### src/rtl/flow_bus_serializer_if.sv
// Flow-bus serializer port bundle: wide upstream side, narrow downstream side.
// down_last exists only when FLOW_BUS_SERIALIZER_LAST_EN is defined.
interface flow_bus_serializer_if #(
  parameter int DATA_WIDTH = 8,
  parameter int DATA_NUM   = 2
);
  logic                           up_ready;
  logic                           up_valid;
  logic [DATA_WIDTH*DATA_NUM-1:0] up_data;
  logic                           down_ready;
  logic                           down_valid;
  logic [DATA_WIDTH-1:0]          down_data;
`ifdef FLOW_BUS_SERIALIZER_LAST_EN
  logic                           down_last;
`endif

  // master: the serializer itself; slave: the surrounding source/sink
`ifdef FLOW_BUS_SERIALIZER_LAST_EN
  modport master (input up_valid, up_data, down_ready,
                  output up_ready, down_valid, down_data, down_last);
  modport slave  (output up_valid, up_data, down_ready,
                  input up_ready, down_valid, down_data, down_last);
`else
  modport master (input up_valid, up_data, down_ready,
                  output up_ready, down_valid, down_data);
  modport slave  (output up_valid, up_data, down_ready,
                  input up_ready, down_valid, down_data);
`endif
endinterface

### src/rtl/flow_bus_serializer.sv
// Splits one wide word into DATA_NUM narrow words, least-significant slice first.
// Optional down_last output enabled by defining FLOW_BUS_SERIALIZER_LAST_EN.
module flow_bus_serializer #(
  parameter int DATA_WIDTH = 8,
  parameter int DATA_NUM   = 2,
  parameter int USE_ENABLE = 0
) (
  input  logic                  clk,
  input  logic                  rst,
  input  logic                  enable,
  flow_bus_serializer_if.master bus,
  output logic                  dbg_state
);
  localparam int WIDE  = DATA_WIDTH * DATA_NUM;
  localparam int CNT_W = (DATA_NUM > 1) ? $clog2(DATA_NUM) : 1;
  localparam logic [CNT_W-1:0] LAST = CNT_W'(DATA_NUM - 1);

  typedef enum logic {EMPTY = 1'b0, SENDING = 1'b1} state_e;

  state_e           state_q, state_d;
  logic [CNT_W-1:0] cnt_q, cnt_d;
  logic [WIDE-1:0]  hreg_q, hreg_d;
  logic             active;
  logic             on_last;
  logic             up_xfer;
  logic             dn_xfer;

  // Handshake: a beat moves on a side only in a cycle where valid and ready are
  // both high; valid never drops before its beat moves and data holds meanwhile.
  // Reset and (optionally) enable mask both sides combinationally.
  assign active  = ~rst & ((USE_ENABLE != 0) ? enable : 1'b1);
  assign on_last = (cnt_q == LAST);
  assign up_xfer = bus.up_valid & bus.up_ready;
  assign dn_xfer = bus.down_valid & bus.down_ready;

  always_ff @(posedge clk) begin
    if (rst) begin
      state_q <= EMPTY;
      cnt_q   <= '0;
      hreg_q  <= '0;
    end else begin
      state_q <= state_d;
      cnt_q   <= cnt_d;
      hreg_q  <= hreg_d;
    end
  end

  always_comb begin
    state_d = state_q;
    cnt_d   = cnt_q;
    hreg_d  = hreg_q;
    if (state_q == SENDING) begin
      if (dn_xfer) begin
        if (!on_last) begin
          hreg_d = hreg_q >> DATA_WIDTH;
          cnt_d  = cnt_q + CNT_W'(1);
        end else if (up_xfer) begin
          // Last slice leaves while the next word arrives: no bubble.
          hreg_d = bus.up_data;
          cnt_d  = '0;
        end else begin
          state_d = EMPTY;
        end
      end
    end else if (up_xfer) begin
      hreg_d  = bus.up_data;
      cnt_d   = '0;
      state_d = SENDING;
    end
  end

  always_comb begin
    bus.up_ready   = active & ((state_q == EMPTY) | (bus.down_ready & on_last));
    bus.down_valid = active & (state_q == SENDING);
    bus.down_data  = rst ? '0 : hreg_q[DATA_WIDTH-1:0];
`ifdef FLOW_BUS_SERIALIZER_LAST_EN
    bus.down_last  = active & (state_q == SENDING) & on_last;
`endif
    dbg_state      = (state_q == SENDING);
  end
endmodule

### src/flat_wrapper.sv
// flat-port wrapper written by rule: the top's interface ports become plain ports
module flow_bus_serializer_flat 
#(
  parameter int DATA_WIDTH = 8,
  parameter int DATA_NUM   = 2,
  parameter int USE_ENABLE = 0
)
  (clk, rst, enable, dbg_state, bus_up_valid, bus_up_data, bus_down_ready, bus_up_ready, bus_down_valid, bus_down_data);
  flow_bus_serializer_if #(.DATA_WIDTH(DATA_WIDTH), .DATA_NUM(DATA_NUM)) bus_i ();
  input  logic clk;
  input  logic rst;
  input  logic enable;
  output logic dbg_state;
  input wire logic [$bits(bus_i.up_valid)-1:0] bus_up_valid;
  input wire logic [$bits(bus_i.up_data)-1:0] bus_up_data;
  input wire logic [$bits(bus_i.down_ready)-1:0] bus_down_ready;
  output wire logic [$bits(bus_i.up_ready)-1:0] bus_up_ready;
  output wire logic [$bits(bus_i.down_valid)-1:0] bus_down_valid;
  output wire logic [$bits(bus_i.down_data)-1:0] bus_down_data;
  assign bus_i.up_valid = bus_up_valid;
  assign bus_i.up_data = bus_up_data;
  assign bus_i.down_ready = bus_down_ready;
  assign bus_up_ready = bus_i.up_ready;
  assign bus_down_valid = bus_i.down_valid;
  assign bus_down_data = bus_i.down_data;
  flow_bus_serializer #(.DATA_WIDTH(DATA_WIDTH), .DATA_NUM(DATA_NUM), .USE_ENABLE(USE_ENABLE)) u_core (.clk(clk), .rst(rst), .enable(enable), .bus(bus_i), .dbg_state(dbg_state));
endmodule
### config.mk
export PLATFORM = asap7
export DESIGN_NAME = flow_bus_serializer_flat
export DESIGN_NICKNAME = d
export VERILOG_FILES = /design/src/rtl/flow_bus_serializer_if.sv /design/src/rtl/flow_bus_serializer.sv /design/src/flat_wrapper.sv
export SDC_FILE = /design/constraint.sdc
export NUM_CORES = 1
export LEC_CHECK = 0
export ABC_AREA = 1
export BUFFER_PORTS_ARGS = -buffer_cell BUFx3_ASAP7_75t_R
export CORE_UTILIZATION = 40
export CORNER = BC
export CTS_CLUSTER_DIAMETER = 40
export DETAILED_ROUTE_END_ITERATION = 8
export PLACE_DENSITY = 0.68
export SLEW_MARGIN = 20
export SYNTH_ARGS = -nofsm -noshare
export SYNTH_HDL_FRONTEND = slang
export SYNTH_SLANG_ARGS = --single-unit
### constraint.sdc
# times in ps, capacitances in fF
create_clock -name clk -period 360 [get_ports clk]
set_clock_uncertainty 20 [all_clocks]
set_input_delay 54 -clock clk [delete_from_list [all_inputs] [get_ports clk]]
set_output_delay 54 -clock clk [all_outputs]
set_load 3 [all_outputs]
==> metrics.md, run 1 <==
| Metric | Value |
|---|---|
| Share of the synthesized netlist area taken by xor and xnor gates | `0%` |
| Layout cell share with drive strength beyond 1 | `25.0%` |
| Number of setup violations in the final report | `0` |
| Total number of H-tree levels | `1` |
| Area of combinational cells with multiple inputs | `9.48 sq um` |
| Via count of the first global-routing pass | `1112` |
| Relative area change from synthesis to final layout | `23.5%` |
| Total iterations of the first detailed-routing run | `2` |
| Yosys warning count | `1` |
| Highest ir drop seen on vdd | `2590 uV` |
| I/O Buffers | `30` |
| IO Count | `32` |
| Top cell by count, worst path | `INVx5_ASAP7_75t_R` |
| Sequential element share of the synthesized area | `32.2%` |
| Post-route minimum period | `263 ps` |
| Total wire length | `250 um` |
| CP Max Fanout | `10` |
| Standby leakage power | `10.8 nW` |
| Clock insertion delay at the later pin of the skew report | `33 ps` |
| Leading post-synthesis cells by cell area | `DFFHQNx1_ASAP7_75t_R (32%), AOI21x1_ASAP7_75t_R (19%), NOR2x1_ASAP7_75t_R (14%), OAI21x1_ASAP7_75t_R (13%), NAND3x1_ASAP7_75t_R (7.9%)` |
| Wire length of the first global-routing pass | `445 um` |
| Horizontal die dimension | `8.38 um` |
| Residual DRC | `0` |
| All-Layer GR Usage | `4.99%` |
| Total of fill cells in the finished design | `220` |
| Final weighted congestion in routability-driven placement | `0.470` |
| Max Clk Rate | `3800 MHz` |
| Per-cell via count in the routed design | `5.27` |
| Clock tree from TritonCTS | `done` |
| Adder and majority gate portion of the synthesized area | `0%` |
| Critical Path Start Type | `flop` |
| Standard cell with the maximum stage delay on the critical path | `DFFHQNx1_ASAP7_75t_R` |
| Antenna cells | `0` |
| Cell-by-cell listing of the critical path | `INVx5 > NAND2x2 > INVx5 > NOR2x2 > BUFx3` |
| Std-Cell Core Area | `39.2 sq um` |
| Worst slew margin relative to its limit | `64.5%` |
| Crit Path Category | `reg2out` |
| Final total power | `200 uW` |
| Simple-gate area share of the yosys netlist | `25.1%` |
| Cts-stage hold buffer count | `0` |
| Path class of the lowest-slack min-delay path | `in2reg` |
| Worst-case setup margin in the final layout | `97.1 ps` |
| Routed length per placed instance | `1.21 um` |
| Setup TNS | `0 ps` |
| Number of max-cap violations | `0` |
| Cell chosen for the clock root | `BUFx2_ASAP7_75t_R` |
| Slowest stage delay, CP | `58 ps` |
| # Post-CTS Setup Buffers | `0` |
| Effective utilization at floorplan | `41.5%` |
| RSZ-0062 raised after global routing | `false` |
| Die height | `8.38 um` |
| Routed vias | `1085` |
| Post-synth design cell area | `16.3 sq um` |
| Clk sinks | `18` |
| Syn avg cell area | `0.123 sq um` |
| Total area of sequential cells | `5.25 sq um` |
| Maximum number of pins on one net before global-route repair | `30` |
| Pre-CTS setup slack | `59.3 ps` |
| Required time reported for the critical path endpoint | `286 ps` |
| Fraction of registers with async set/reset | `0%` |
| Post-layout nets | `183` |
| Area fraction in compound gates after synthesis | `33.1%` |
| HPWL reported at the end of detailed placement | `206 um` |
| Clock-pin transition on the worst setup and hold timing paths | `22 ps` |
| #FFs+latches synth | `18` |
| Top cell types by occurrence after synthesis | `AOI21x1_ASAP7_75t_R (26), NOR2x1_ASAP7_75t_R (26), INVx1_ASAP7_75t_R (21)` |
| Die area | `70.2 sq um` |
| Max-slew violations | `0` |
| GRT Residual Overflow | `0` |
| Detailed router's first-iteration violation count | `22` |
| Data arrival time of the critical path | `189 ps` |
| Nature of the critical path endpoint | `output port` |
| Largest family of logic cells by synthesized area | `compound AO/OA/AOI/OAI gates` |
| Power per cell area | `9930 nW/um^2` |
| Count of instances resized after the clock tree is built | `0` |
| Area share of the largest cell type after synthesis | `32.2%` |
| Least-Margin Pin Slew | `114 ps` |
| Number of buffers on the longest clock path | `2` |
| Post-synth net total | `153` |
| Most area-hungry cell type in the Yosys netlist | `DFFHQNx1_ASAP7_75t_R` |
| Distinct cell type count after synthesis | `12` |
| Dominant synthesized flop cell | `DFFHQNx1_ASAP7_75t_R` |
| CTS buffer count | `3` |
| Antenna-violating nets left | `0` |
| Final Cycle Share | `73.0%` |
| Run status | `finished clean` |
| Number of standard cells after synthesis | `132` |
| Final Hold Viols | `0` |
| Site Rows | `23` |
-- through the flow --
step	instance area, sq um	std cells	hold WS, ps	utilization [%]
3_5_place_dp	19.9	203	24.8	50.7
3_3_place_gp	19.9	203	24.5	50.7
4_1_cts	20.1	206	10.6	51.3
5_1_grt	20.1	206	10.3	51.3
2_1_floorplan	16.3	132	23.6	-
6_report	20.1	206	11.0	51.3
-- area by class of cell --
type	count	share of cell area (%)
Tap cell	46	6.67
Clock buffer	3	1.09
Multi-Input combinational cell	85	47.1
Sequential cell	18	26.1
Inverter	23	5.58
Timing Repair Buffer	31	13.5
-- layout by cell type (no fill, tap or decap) --
cell,synthesis,final
INVx5_ASAP7_75t_R,2,2
DFFHQNx1_ASAP7_75t_R,18,18
NAND3x1_ASAP7_75t_R,8,8
AOI21x1_ASAP7_75t_R,26,26
BUFx2_ASAP7_75t_R,6,3
NAND2x2_ASAP7_75t_R,2,2
BUFx3_ASAP7_75t_R,0,31
INVx1_ASAP7_75t_R,21,21
AND2x2_ASAP7_75t_R,1,1
NOR2x1_ASAP7_75t_R,26,26
NOR2x2_ASAP7_75t_R,1,1
AO21x1_ASAP7_75t_R,3,3
OAI21x1_ASAP7_75t_R,18,18
-- worst max-delay path, delay by kind of cell (launching register included) --
kind	cells	cell delay, ps
buf+inv	3	42
flops	1	58
simple gates	2	52
-- logic make-up (layout without fill, tap and decap cells) --
logic type,Yosys count,count (layout)
compound gates,47,47
buf+inv,29,57
simple gates,38,38
flops,18,18
-- metal layers --
metal / vias up / GRT usage [%] / routed length (um) / share of wire, %
M7: - / 0 / 0 / 0
M6: 0 / 0 / 0 / 0
M5: 0 / 2.27 / 12 / 4.8
M4: 17 / 2.88 / 29 / 12
M3: 44 / 8.85 / 114 / 46
M2: 546 / 10.7 / 93 / 37
M1: 478 / - / - / -
-- worst paths after layout --
| path | startpoint | to | slack, ps | depth (start not counted) |
|---|---|---|---|---|
| max reg2reg | u_core.dbg_state | u_core.hreg_q[14] | 124 | 4 |
| max | u_core.dbg_state | bus_up_ready | 97 | 5 |
| min reg2reg | u_core.hreg_q[11] | u_core.hreg_q[11] | 25 | 3 |
| min | bus_up_data[4] | u_core.hreg_q[4] | 11 | 3 |
-- registers in the layout, summed over array words and instances (netlist names) --
name	cells
u_core.dbg_state	1
u_core.hreg_q	16
u_core.cnt_q	1
-- report_power, final --
group          internal (mW)  switching [mW]
Clock                 0.0114          0.0230
Combinational         0.0275          0.0469
Sequential            0.0857         0.00511
(Power assumes the default switching activity.)
==> inputs of run 2 (changes only) <==
- clock period: 360 -> 270 ps (I/O delays scaled with it)
==> run 2 against run 1 <==
Net effect:
- clock power is 68% higher
- non-clock buffer count is 9 higher
- wire length rose by 4.8%
- design area is 3.9% higher
- global-route usage grew 0.21 points
- critical endpoint unchanged
==> metrics.md, run 2 (synthesis results as in run 1) <==
| Metric | Value |
|---|---|
| Run status | `finished clean (unchanged)` |
| CTS buffer count | `3 (unchanged)` |
| Antenna cells | `0 (unchanged)` |
| Path class of the lowest-slack min-delay path | `in2reg (unchanged)` |
| Top cell by count, worst path | `INVx5_ASAP7_75t_R (unchanged)` |
| CP Max Fanout | `10 (unchanged)` |
| Horizontal die dimension | `8.38 um (unchanged)` |
| Combinational share of power | `36.3% (was 37.3%)` |
| Number of buffers on the longest clock path | `2 (unchanged)` |
| Post-layout nets | `192 (was 183)` |
| RSZ-0062 raised after global routing | `false (unchanged)` |
| Clock tree from TritonCTS | `done (unchanged)` |
| Flip-flop count of the largest register after layout | `16 (unchanged)` |
| Number of max-cap violations | `0 (unchanged)` |
| Total iterations of the first detailed-routing run | `2 (unchanged)` |
| Largest delay contributor family on the critical path | `flip-flops (unchanged)` |
| Std-Cell Core Area | `39.2 sq um (unchanged)` |
| Relative area change from synthesis to final layout | `28.4% (was 23.5%)` |
| I/O Buffers | `30 (unchanged)` |
| Highest ir drop seen on vdd | `3120 uV (was 2590 uV)` |
| Post-Route Utilization | `53.3% (was 51.3%)` |
| Switching share of power | `37.1% (was 37.6%)` |
| M2 Wirelength | `100 um (was 93 um)` |
| Number of setup violations in the final report | `0 (unchanged)` |
| Standard cell with the maximum stage delay on the critical path | `DFFHQNx1_ASAP7_75t_R (unchanged)` |
| Register containing the most flip-flops in the final layout | `u_core.hreg_q (unchanged)` |
| Top sig layer | `M5 (unchanged)` |
| Total M3 wirelength after detailed routing | `122 um (was 114 um)` |
| Clock insertion delay at the later pin of the skew report | `34 ps (was 33 ps)` |
| Max-slew violations | `0 (unchanged)` |
| Cell depth of the worst min-delay path | `2 (was 3)` |
| Per-cell via count in the routed design | `5.21 (was 5.27)` |
| Maximum number of pins on one net before global-route repair | `19 (was 30)` |
| IO Count | `32 (unchanged)` |
| Post-route minimum period | `251 ps` |
| Max Clk Rate | `3990 MHz` |
| Layout cell share with drive strength beyond 1 | `29.4% (was 25.0%)` |
| Least-Margin Pin Slew | `72.5 ps (was 114 ps)` |
| Source of the worst register-to-register timing path | `u_core.dbg_state (unchanged)` |
| Clk sinks | `18 (unchanged)` |
| Minimum setup slack among reg-to-reg paths | `58 ps (was 124 ps)` |
| Standby leakage power | `11.3 nW (was 10.8 nW)` |
| Effective utilization at floorplan | `41.5% (unchanged)` |
| Data arrival time of the critical path | `190 ps (was 189 ps)` |
| Final Hold Viols | `0 (unchanged)` |
| Required time reported for the critical path endpoint | `210 ps (was 286 ps)` |
| Most frequent standard cell in the layout excluding fill and tap cells | `BUFx3_ASAP7_75t_R (unchanged)` |
| Top library cells by usage in the layout, fill and taps aside | `BUFx3_ASAP7_75t_R (32), NOR2x1_ASAP7_75t_R (26), AOI21x1_ASAP7_75t_R (26) (was BUFx3_ASAP7_75t_R (31), NOR2x1_ASAP7_75t_R (26), AOI21x1_ASAP7_75t_R (26))` |
| Die area | `70.2 sq um (unchanged)` |
| Total wire length | `262 um (was 250 um)` |
| Power per cell area | `13400 nW/um^2 (was 9930 nW/um^2)` |
| Residual DRC | `0 (unchanged)` |
| Total number of cells along the worst setup path | `5 (unchanged)` |
| Reg2reg end | `u_core.hreg_q[6] (was u_core.hreg_q[14])` |
| Worst slew margin relative to its limit | `77.3% (was 64.5%)` |
| Crit path buffers/inverters | `3 (unchanged)` |
| Reg2Reg Depth | `7 (was 4)` |
| Critical Path Start Type | `flop (unchanged)` |
| Cell chosen for the clock root | `BUFx2_ASAP7_75t_R (unchanged)` |
| All-Layer GR Usage | `5.21% (was 4.99%)` |
| Slowest stage delay, CP | `58 ps (about the same)` |
| Start point of the worst min-delay path | `rst (was bus_up_data[4])` |
| Routed vias | `1126 (was 1085)` |
| Clock-pin transition on the worst setup and hold timing paths | `24 ps (was 22 ps)` |
| Final weighted congestion in routability-driven placement | `0.469 (was 0.470)` |
| Antenna-violating nets left | `0 (unchanged)` |
| Final Cycle Share | `92.8%` |
| Site Rows | `23 (unchanged)` |
| Switch Pwr | `104 uW (was 75.0 uW)` |
| Worst Hold End | `u_core.hreg_q[11] (was u_core.hreg_q[4])` |
| Crit Path Category | `reg2out (unchanged)` |
| Power Internal | `177 uW (was 125 uW)` |
| Clk pwr share | `20.6% (was 17.2%)` |
| Setup TNS | `0 ps (unchanged)` |
| Via count of the first global-routing pass | `1152 (was 1112)` |
| Detailed router's first-iteration violation count | `14 (was 22)` |
| HPWL reported at the end of detailed placement | `212 um (was 206 um)` |
| GRT Residual Overflow | `0 (unchanged)` |
| Routed length per placed instance | `1.21 um (about the same)` |
| Reg power frac | `43.1% (was 45.5%)` |
| Nature of the critical path endpoint | `output port (unchanged)` |
| Total number of H-tree levels | `1 (unchanged)` |
| Die height | `8.38 um (unchanged)` |
| Count of instances resized after the clock tree is built | `0 (unchanged)` |
| Cell-by-cell listing of the critical path | `INVx5 > NAND2x2 > INVx5 > NOR2x2 > BUFx3 (unchanged)` |
| Detail Route M4 WL | `28 um (was 29 um)` |
| Wire length of the first global-routing pass | `461 um (was 445 um)` |
## run 2: changes by cell type in the layout (fill, tap and decap cells not counted)
| cell | previous run | this run |
|---|---|---|
| BUFx2_ASAP7_75t_R | 3 | 11 |
| BUFx4f_ASAP7_75t_R | 0 | 1 |
| BUFx3_ASAP7_75t_R | 31 | 32 |
## run 2: power groups by stage
stage	clock, mW	sequential, mW	combinational, mW
4_1_cts	0.0583	0.121	0.103
2_1_floorplan	0	0.125	0.0782
5_1_grt	0.0611	0.122	0.108
3_3_place_gp	0	0.125	0.0995
6_report	0.0579	0.121	0.102
3_5_place_dp	0	0.125	0.101
## run 2: worst reg2reg max path, stage by stage (launching register included)
cell and delay, ps:
DFFHQNx1_ASAP7_75t_R 57, INVx5_ASAP7_75t_R 13, NAND2x2_ASAP7_75t_R 21, INVx5_ASAP7_75t_R 12, NOR2x2_ASAP7_75t_R 24, NAND2x2_ASAP7_75t_R 37, OAI21x1_ASAP7_75t_R 13, NOR2x1_ASAP7_75t_R 9
## run 2: worst max path at each step
stage / end / start
after global routing: bus_up_ready / u_core.dbg_state
final: bus_up_ready / u_core.dbg_state
after floorplan: bus_down_data[1] / rst
after detailed placement: u_core.hreg_q[9] / rst
after global placement: u_core.hreg_q[9] / rst
after CTS: bus_up_ready / u_core.dbg_state
## run 2: repair_timing
action                                  4_1_cts  5_1_grt
hold buffers                                  8        0
endpoints found under the hold margin         8        0
setup buffers                                 0        0
endpoints found under the setup margin        0        0
## run 2: per-stage QoR
stage               total power, mW  hold slack (ps)  area (sq um)  cells  setup WS (ps)
floorplan                     0.203             23.0          16.3    132           55.9
global placement              0.225             24.6          20.0    204           40.8
detailed placement            0.226             24.7          20.0    204           38.5
CTS                           0.283            0.629          20.9    216           18.2
global route                  0.290            0.396          20.9    216           13.0
finish                        0.281             1.09          20.9    216           19.5
## run 2: cell type report
class / instances / area [sq um]
tap: 46 / 1.34
fill: 232 / 18.3
multi-input combinational: 85 / 9.48
sequential: 18 / 5.25
timing repair buffer: 40 / 3.38
clock buffer: 4 / 0.335
inverter: 23 / 1.12
## run 2: per-layer routing
layer  vias to the layer above  track usage, %
M1                         497               -
M2                         571            10.8
M3                          41            10.1
M4                          17            2.52
M5                           0            2.21
M6                           0               0
M7                           -               0
